===== src/rtl/issue_ctrl.sv =====
// rtl/issue_ctrl.sv - single-entry decode/issue controller with RAW countdown scoreboard
//
// Holds one decoded RV32I instruction, works out which source registers it reads
// and whether it writes rd, and offers it to execute only once no source has a
// pending write. Pending writes live in 31 2-bit countdown counters (x1..x31).
//
// Parameters:
//   LOAD_LAT  cycles after issue before a LOAD result can be consumed (1..3)
//   ALU_LAT   same for every other rd-writing instruction (0..3, 0 = untracked)
//
// Ports:
//   clk, rst                    clock, asynchronous active-high reset
//   in_valid / in_ready         upstream handshake for a decoded instruction
//   in_opcode, in_funct3,
//   in_rd, in_rs1, in_rs2       decoded fields
//   flush                       drop the held instruction (redirect)
//   issue_valid / issue_ready   execute handshake
//   issue_opcode, issue_funct3,
//   issue_rd, issue_rs1,
//   issue_rs2                   held fields
//   stall                       entry held but blocked by a hazard
//   stall_count                 cycles spent stalled (only with ISSUE_CTRL_PERF_EN)
//
// Build option: define ISSUE_CTRL_PERF_EN to add the stall_count performance counter.

module issue_ctrl #(
    parameter int LOAD_LAT = 2,
    parameter int ALU_LAT  = 0
) (
    input  logic        clk,
    input  logic        rst,
    input  logic        in_valid,
    output logic        in_ready,
    input  logic [6:0]  in_opcode,
    input  logic [2:0]  in_funct3,
    input  logic [4:0]  in_rd,
    input  logic [4:0]  in_rs1,
    input  logic [4:0]  in_rs2,
    input  logic        flush,
    output logic        issue_valid,
    input  logic        issue_ready,
    output logic [6:0]  issue_opcode,
    output logic [2:0]  issue_funct3,
    output logic [4:0]  issue_rd,
    output logic [4:0]  issue_rs1,
    output logic [4:0]  issue_rs2,
    output logic        stall
`ifdef ISSUE_CTRL_PERF_EN
    ,
    output logic [31:0] stall_count
`endif
);

    localparam logic [6:0] OP_LUI    = 7'b0110111;
    localparam logic [6:0] OP_AUIPC  = 7'b0010111;
    localparam logic [6:0] OP_JAL    = 7'b1101111;
    localparam logic [6:0] OP_JALR   = 7'b1100111;
    localparam logic [6:0] OP_BRANCH = 7'b1100011;
    localparam logic [6:0] OP_LOAD   = 7'b0000011;
    localparam logic [6:0] OP_STORE  = 7'b0100011;
    localparam logic [6:0] OP_ITYPE  = 7'b0010011;
    localparam logic [6:0] OP_RTYPE  = 7'b0110011;
    localparam logic [6:0] OP_CSR    = 7'b1110011;

    localparam logic [1:0] LOAD_LAT_W = LOAD_LAT[1:0];
    localparam logic [1:0] ALU_LAT_W  = ALU_LAT[1:0];

    logic        held_v_q, held_v_d;
    logic [6:0]  op_q, op_d;
    logic [2:0]  f3_q, f3_d;
    logic [4:0]  rd_q, rd_d;
    logic [4:0]  rs1_q, rs1_d;
    logic [4:0]  rs2_q, rs2_d;
    logic [1:0]  cnt_q [0:31];
    logic [1:0]  cnt_d [0:31];

    logic        use_rs1, use_rs2, writes_rd, is_load;
    logic        hazard, in_fire, issue_fire;
    logic [1:0]  lat, dec;

    // Classification of the held instruction.
    always_comb begin
        use_rs1   = 1'b0;
        use_rs2   = 1'b0;
        writes_rd = 1'b0;
        is_load   = 1'b0;
        case (op_q)
            OP_LUI, OP_AUIPC, OP_JAL: writes_rd = 1'b1;
            OP_JALR, OP_ITYPE: begin
                use_rs1   = 1'b1;
                writes_rd = 1'b1;
            end
            OP_LOAD: begin
                use_rs1   = 1'b1;
                writes_rd = 1'b1;
                is_load   = 1'b1;
            end
            OP_BRANCH, OP_STORE: begin
                use_rs1 = 1'b1;
                use_rs2 = 1'b1;
            end
            OP_RTYPE: begin
                use_rs1   = 1'b1;
                use_rs2   = 1'b1;
                writes_rd = 1'b1;
            end
            // funct3[2] set selects the immediate CSR forms: rs1 field is a zimm.
            OP_CSR: begin
                use_rs1   = ~f3_q[2];
                writes_rd = 1'b1;
            end
            default: ;
        endcase
        if (rd_q == 5'd0) begin
            writes_rd = 1'b0;
        end
    end

    // cnt_q[0] is held at zero, so x0 sources never raise a hazard.
    assign hazard      = (use_rs1 && (cnt_q[rs1_q] != 2'd0)) ||
                         (use_rs2 && (cnt_q[rs2_q] != 2'd0));
    assign issue_valid = held_v_q & ~hazard;
    assign stall       = held_v_q & hazard;
    assign issue_fire  = issue_valid & issue_ready;
    assign in_ready    = ~held_v_q | issue_fire;
    assign in_fire     = in_valid & in_ready;
    assign lat         = is_load ? LOAD_LAT_W : ALU_LAT_W;

    // Entry next state; flush wins over a same-cycle capture.
    always_comb begin
        held_v_d = held_v_q;
        op_d     = op_q;
        f3_d     = f3_q;
        rd_d     = rd_q;
        rs1_d    = rs1_q;
        rs2_d    = rs2_q;
        if (flush) begin
            held_v_d = 1'b0;
        end else if (in_fire) begin
            held_v_d = 1'b1;
            op_d     = in_opcode;
            f3_d     = in_funct3;
            rd_d     = in_rd;
            rs1_d    = in_rs1;
            rs2_d    = in_rs2;
        end else if (issue_fire) begin
            held_v_d = 1'b0;
        end
    end

    // Scoreboard next state: everything counts down; an issuing writer raises
    // its rd counter to at least its latency. Hazard above uses cnt_q, so an
    // instruction reading its own rd is judged before its write is recorded.
    always_comb begin
        dec      = 2'd0;
        cnt_d[0] = 2'd0;
        for (int i = 1; i < 32; i++) begin
            dec      = (cnt_q[i] != 2'd0) ? cnt_q[i] - 2'd1 : 2'd0;
            cnt_d[i] = dec;
            if (issue_fire && writes_rd && (rd_q == 5'(i))) begin
                cnt_d[i] = (dec > lat) ? dec : lat;
            end
        end
    end

    always_ff @(posedge clk or posedge rst) begin
        if (rst) begin
            held_v_q <= 1'b0;
            op_q     <= '0;
            f3_q     <= '0;
            rd_q     <= '0;
            rs1_q    <= '0;
            rs2_q    <= '0;
        end else begin
            held_v_q <= held_v_d;
            op_q     <= op_d;
            f3_q     <= f3_d;
            rd_q     <= rd_d;
            rs1_q    <= rs1_d;
            rs2_q    <= rs2_d;
        end
    end

    always_ff @(posedge clk or posedge rst) begin
        if (rst) begin
            for (int i = 0; i < 32; i++) begin
                cnt_q[i] <= 2'd0;
            end
        end else begin
            for (int i = 0; i < 32; i++) begin
                cnt_q[i] <= cnt_d[i];
            end
        end
    end

    assign issue_opcode = op_q;
    assign issue_funct3 = f3_q;
    assign issue_rd     = rd_q;
    assign issue_rs1    = rs1_q;
    assign issue_rs2    = rs2_q;

`ifdef ISSUE_CTRL_PERF_EN
    logic [31:0] stall_count_q, stall_count_d;

    assign stall_count_d = stall ? stall_count_q + 32'd1 : stall_count_q;

    always_ff @(posedge clk or posedge rst) begin
        if (rst) begin
            stall_count_q <= '0;
        end else begin
            stall_count_q <= stall_count_d;
        end
    end

    assign stall_count = stall_count_q;
`endif

endmodule


===== config.mk =====
export PLATFORM = ihp-sg13g2
export DESIGN_NAME = issue_ctrl
export DESIGN_NICKNAME = d
export VERILOG_FILES = /design/src/rtl/issue_ctrl.sv
export SDC_FILE = /design/constraint.sdc
export NUM_CORES = 1
export LEC_CHECK = 0
export ABC_AREA = 0
export BUFFER_PORTS_ARGS = -buffer_cell sg13g2_buf_2
export CORE_UTILIZATION = 30
export DETAILED_ROUTE_END_ITERATION = 10
export HOLD_SLACK_MARGIN = 0.08
export PLACE_DENSITY_LB_ADDON = 0.05
export SLEW_MARGIN = 10
export SYNTH_ARGS = -nofsm -noshare
export SYNTH_HDL_FRONTEND = slang
export SYNTH_SLANG_ARGS = --single-unit

===== constraint.sdc =====
create_clock -name clk -period 2.5 [get_ports clk]
set_clock_uncertainty 0.2 [all_clocks]
set_input_delay 0.125 -clock clk [delete_from_list [all_inputs] [get_ports clk]]
set_output_delay 0.125 -clock clk [all_outputs]
set_load 0.01 [all_outputs]

# [After elaboration in Yosys (flattened, before gate mapping)]
# Cells that the tools add are included.
[word_totals] inputBits=30 regBits=88 output_inout_bits=28
[op_classes] bitwise=11 add_sub_neg=31 reduce_logical=74 order_cmp=33 muxes=108 eq_ne=41
[ops] operator="$mux W2" count=98
[ops] operator="$eq A5 B5 Y1 const B" count=16
[ops] operator="$reduce_bool A2 Y1" count=33
[ops] operator="$gt A2 B2 Y1" count=31
[ops] operator="$sub A2 B1 Y2 const B" count=31
[ops] operator="$eq A5 B4 Y1 const B" count=8
[ops] operator="$logic_and A1 B1 Y1" count=34
[ops] operator="$eq A7 B7 Y1 const B" count=4
[ops] operator="$eq A7 B6 Y1 const B" count=3
[ops] operator="$bmux W2 S5" count=2
[ops] operator="$eq A5 B3 Y1 const B" count=4
[ops] operator="$eq A7 B5 Y1 const B" count=2
[ops] operator="$ge A6 B6 Y1 const B" count=2
[ops] operator="$not A5 Y6" count=2
[ops] operator="$eq A5 B2 Y1 const B" count=2
[ops] operator="$reduce_or A8 Y1" count=1
[ops] operator="$eq A7 B2 Y1 const B" count=1
[ops] operator="$mux W1" count=7
[ops] operator="$reduce_or A6 Y1" count=1
[ops] operator="$eq A5 B1 Y1 const B" count=1
[ops] operator="$logic_not A5 Y1" count=1
[ops] operator="$and A1 B1 Y1" count=4
[ops] operator="$not A1 Y1" count=4
[ops] operator="$reduce_bool A3 Y1" count=1
[ops] operator="5 further kinds" count=5

# [Longest topological paths before layout]
[depth] ltp_word=14 mapped_depth=12 depth_no_buf=7

# [Least setup slack after synthesis]
# OpenSTA, ideal clock, no wires.
[synth_path] path_type="register -> register" start="register rs1_q[0], in the netlist issue_rs1[0]" end="register cnt_q[17] in the netlist's numbering" n_path_buf=3 synth_period_minus_slack_ns=1.624 setup_slack_ns=0.876 t_arrival_ns=1.305 setup_ns=0.119 path_stages_with_launch=11 t_required_ns=2.181 path_cell_list="dfrbpq_1 inv_4 mux4_1 and2_1 nor4_1 a22oi_1 buf_2 and2_2 buf_16 buf_16 a21o_1"
[synth_rtl] item="start: declaration" line="72" rtl="logic [4:0] rs1_q, rs1_d;"
[synth_rtl] item="start signal: assignment" line="179" rtl="rs1_q <= rs1_d;"
[synth_rtl] item="end signal: indexed assignment" line="191" rtl="cnt_q[i] <= cnt_d[i];"
[synth_rtl] item="end: declaration" line="74" rtl="logic [1:0] cnt_q [0:31];"

# [Final worst setup path]
[layout_path] start="register rs1_q[0], in the netlist issue_rs1[0]" end="output port in_ready"
[layout_between] elab_chain_cells=11
[layout_rtl] item="$not A5 Y6 (not written as such)" line="120" rtl="assign hazard = (use_rs1 && (cnt_q[rs1_q] != 2'd0)) ||"
[layout_rtl] item="$bmux W2 S5" line="120"
[layout_rtl] item="$mux W2 (not written as such) (2 in series)" line="120"
[layout_rtl] item="$reduce_bool A2 Y1" line="120"
[layout_rtl] item="$logic_and A1 B1 Y1" line="120"
[layout_rtl] item="$logic_or A1 B1 Y1" line="120"
[layout_rtl] item="$not A1 Y1" line="122" rtl="assign issue_valid = held_v_q & ~hazard;"
[layout_rtl] item="$and A1 B1 Y1" line="122"
[layout_rtl] item="$and A1 B1 Y1" line="124" rtl="assign issue_fire = issue_valid & issue_ready;"
[layout_rtl] item="$or A1 B1 Y1" line="125" rtl="assign in_ready = ~held_v_q | issue_fire;"
[layout_rtl] item="end: declaration" line="33" rtl="output logic in_ready,"
# Every way passes these cells. The select of a mux whose other input is x is not followed.

==> impl_results.md <==
- I/O Buffers: 57
- FMAX: 443 MHz
- CORE AREA: 33400 um^2
- Vias: 5062
- Routed WL per cell: 29.6 um
- Final ANT Viol Nets: 0
- Worst Path Max Fanout: 8
- Critical path depth in cells: 11
- Crit path capture type: output pin
- First-pass GRT wire length: 36.2 mm
- Core Rows: 48
- Syn_nets: 677
- Placed insts: 731
- Cell depth of the worst flop-to-flop path: 11
- Worst Path Buf+Inv: 5
- Hold depth: 2
- Via density: 6.38
- Post-synthesis mux area share: 3.86%
- RSZ-0062 raised after global routing: false
- Post-DP HPWL: 18.3 mm
- Synthesized area: 10200 um^2
- CP cell instances: inv_4 -> buf_1 -> mux4_1 -> mux2_1 -> nor4_1 -> a221oi_1 -> buf_2 -> buf_2 -> nand2_1 -> o21ai_1 -> buf_2
- GRT Util Overall: 6.59%
- NumNets Final: 818
- Initial antenna violation count: 0
- Max-slew headroom: 85.4%
- Clock slew at reported path FFs: 0.03 ns
- Yosys cell types: 34
- Simple-gate share of the synthesized area: 28.9%
- I/O pins: 58
- Routability cong.: 0.526
- Vias in the first global route: 5386
- P_leak: 1400 nW
- # diodes: 0
- Top cell family by delay on the critical path: buffers and inverters
- Initial Util: 30.6%
- Drt pass-1 iters: 4
- Fin crit share: 90.2%
- Largest net degree at the start of global routing: 17
- Slowest cell delay on critical path: 0.27 ns
- Well Taps: 0
- Die width: 220 um
- Sum Neg Setup Slack: 0 ns
- CTS tree: built
- Crit path kind: reg -> out
- Routed length on Metal3: 10.8 mm
- Non-Filler Instances: 794
- Minimum clock period after layout: 2.26 ns
- CTS root buffer: buf_8
- HP Class: reg -> reg
- DR DRC count: 0
- Clock buffer depth: 2
- CTS HTree Levels: 4
- XOR/XNOR share of the synthesized area: 0%
- Die Ht: 220 um
- PD cells: 347 nW/um^2
- Synth Register Bits: 88
- Metal4 WL: 327 um
- Ys flop type: dfrbpq_1
- Area occupied by multi-input gates: 5090 um^2
- Post-synthesis compound-gate area fraction: 16.8%
- Max_cap viols: 0
- Die ar.: 48300 um^2
- GR Overflow Total: 0
- Register area: 4310 um^2
- Metal2 WL: 12.3 mm
- Skew-Pair Late Insertion Delay: 0.31 ns
- Max-fanout violation count: 1
- CP dominant cell by count: buf_2
- Crit path launch type: flop
- Largest family of logic cells by synthesized area: simple AND/OR/NAND/NOR gates
- Slowest CP cell: dfrbpq_1
- Max Used Layer: Metal5
- 1st-iter DRT viols: 214
- Gate Count Post-Synth: 647
- Failing checks: max-fanout violations
- Sequential share of the synthesized area: 42.1%
- Worst path arrival time: 1.93 ns
- Status: finished with violations
- Slew @ Worst Pin: 0.366 ns
- Mapped Avg Cell Area: 15.8 um^2
- Worst vdd rail ir drop: 0.00776 V
- Fillers: 2161
- Cts bufs inserted: 17
- Final setup viols: 0
- Share of layout cells above drive strength 1: 11.5%
- Post-Route WL: 23.5 mm
- Syn-to-layout area delta: 17.4%
- Fin. max-slew vios: 0
- Syn. warnings: 1
- Final Hold Viols: 0
- Clock sinks: 88
- CP required: 2.17 ns
per-stage QoR:
step / hold slack, ns / worst slack (ns) / total power [W] / instance area [um^2] / utilization (%)
4_1_cts: 0.0802 / 0.107 / 0.00420 / 12000 / 35.9
6_report: 0.0831 / 0.245 / 0.00417 / 12000 / 36.0
2_1_floorplan: -0.0192 / 0.446 / 0.00253 / 10200 / -
3_3_place_gp: 0.0676 / 0.379 / 0.00271 / 10600 / 31.7
3_5_place_dp: 0.0737 / 0.360 / 0.00272 / 10600 / 31.7
5_1_grt: 0.0922 / 0.0397 / 0.00435 / 12000 / 36.0
kinds of logic (layout without fill, tap and decap cells):
group	after synthesis	after routing
simple gates	315	315
buf+inv	70	217
mux	13	13
compound gates	161	161
flops	88	88
repair_timing:
| action | CTS | global route |
|---|---|---|
| setup buffers | 0 | 2 |
| hold endpoints to repair | 27 | 0 |
| hold buffers | 36 | 0 |
| endpoints found under the setup margin | 0 | 4 |
| resized for setup | 0 | 5 |
worst register-to-register path, stage delays in order (launching register included):
cell and delay (ns):
dfrbpq_1 0.27, buf_4 0.18, buf_1 0.09, mux2_1 0.10, nand3_1 0.09, and4_1 0.11, a22oi_1 0.13, buf_1 0.20
buf_2 0.17, nand4_1 0.12, dlygate4sd3_1 0.43, nand3b_1 0.05
routing by layer:
metal / vias to the layer above / global-route usage [%]
Metal1: 2645 / -
Metal2: 2348 / 15.7
Metal3: 67 / 11.1
Metal4: 2 / 0.0729
Metal5: - / 0
cells in the mapped netlist, types with 2 or more instances:
cell | count | area, um^2
nand3b_1 | 23 | 292
nand3_1 | 11 | 99.8
buf_4 | 6 | 87.1
nand2b_1 | 38 | 345
nor3_1 | 33 | 299
buf_1 | 31 | 225
inv_1 | 10 | 54.4
o21ai_1 | 33 | 299
or2_1 | 4 | 36.3
nor2b_2 | 2 | 25.4
dfrbpq_1 | 88 | 4310
nor2_1 | 42 | 305
a21oi_1 | 56 | 508
a22oi_1 | 8 | 86.8
nor4_1 | 6 | 65.3
mux2_1 | 5 | 90.7
and2_1 | 64 | 581
a221oi_1 | 8 | 116
a21o_1 | 55 | 699
mux4_1 | 8 | 305
nand2_1 | 36 | 261
buf_8 | 9 | 212
buf_16 | 4 | 181
and3_1 | 23 | 292
nand4_1 | 24 | 261
nor2b_1 | 5 | 45.4
buf_2 | 8 | 72.6
flip-flops by register name (all words and copies together), names as in the netlist:
signal	flops
held_v_q	1
issue_rs1	5
issue_opcode	7
issue_rs2	5
issue_rd	5
issue_funct3	3
cnt_q	62
cells in the final DEF, fill, tap and decap left out, drive strengths merged, types with 4 or more instances in the layout:
cell type | synthesis | final
mux2 | 5 | 5
inv | 12 | 20
a21o | 55 | 55
nor3 | 33 | 33
o21ai | 33 | 33
a221oi | 8 | 8
and2 | 65 | 65
a21oi | 57 | 57
dlygate4sd3 | 0 | 36
mux4 | 8 | 8
nor2b | 7 | 7
nor2 | 43 | 43
nand2b | 38 | 38
nor4 | 7 | 7
buf | 58 | 161
nand3b | 23 | 23
nand3 | 11 | 11
dfrbpq | 88 | 88
nand2 | 36 | 36
or2 | 4 | 4
a22oi | 8 | 8
and3 | 23 | 23
nand4 | 24 | 24
path summary, 6_finish.rpt:
kind / from / to / slack, ns
max: issue_rs1[0] / in_ready / 0.24
min: cnt_q[47] / cnt_q[46] / 0.08
max reg2reg: issue_rs2[1] / issue_funct3[0] / 0.27
min reg2reg: cnt_q[47] / cnt_q[46] / 0.08
max in group asynchronous: rst / cnt_q[53] / 1.06
min in group asynchronous: rst / issue_funct3[1] / 0.29
report_power, final:
| part | total (W) | internal [W] | switching [W] |
|---|---|---|---|
| clock network | 0.00143 | 0.000967 | 0.000466 |
| registers | 0.00210 | 0.00201 | 0.0000904 |
| logic | 0.000638 | 0.000309 | 0.000329 |
| total | 0.00417 | 0.00328 | 0.000886 |
final cells by class:
type,count,share of cell area (%)
multi-input combinational,489,42.3
sequential,88,35.8
timing repair buffer,180,14.7
clock buffer,17,6.23
inverter,12,0.604
clock inverter,8,0.362
Note: power is estimated with default switching activity, not from simulation.
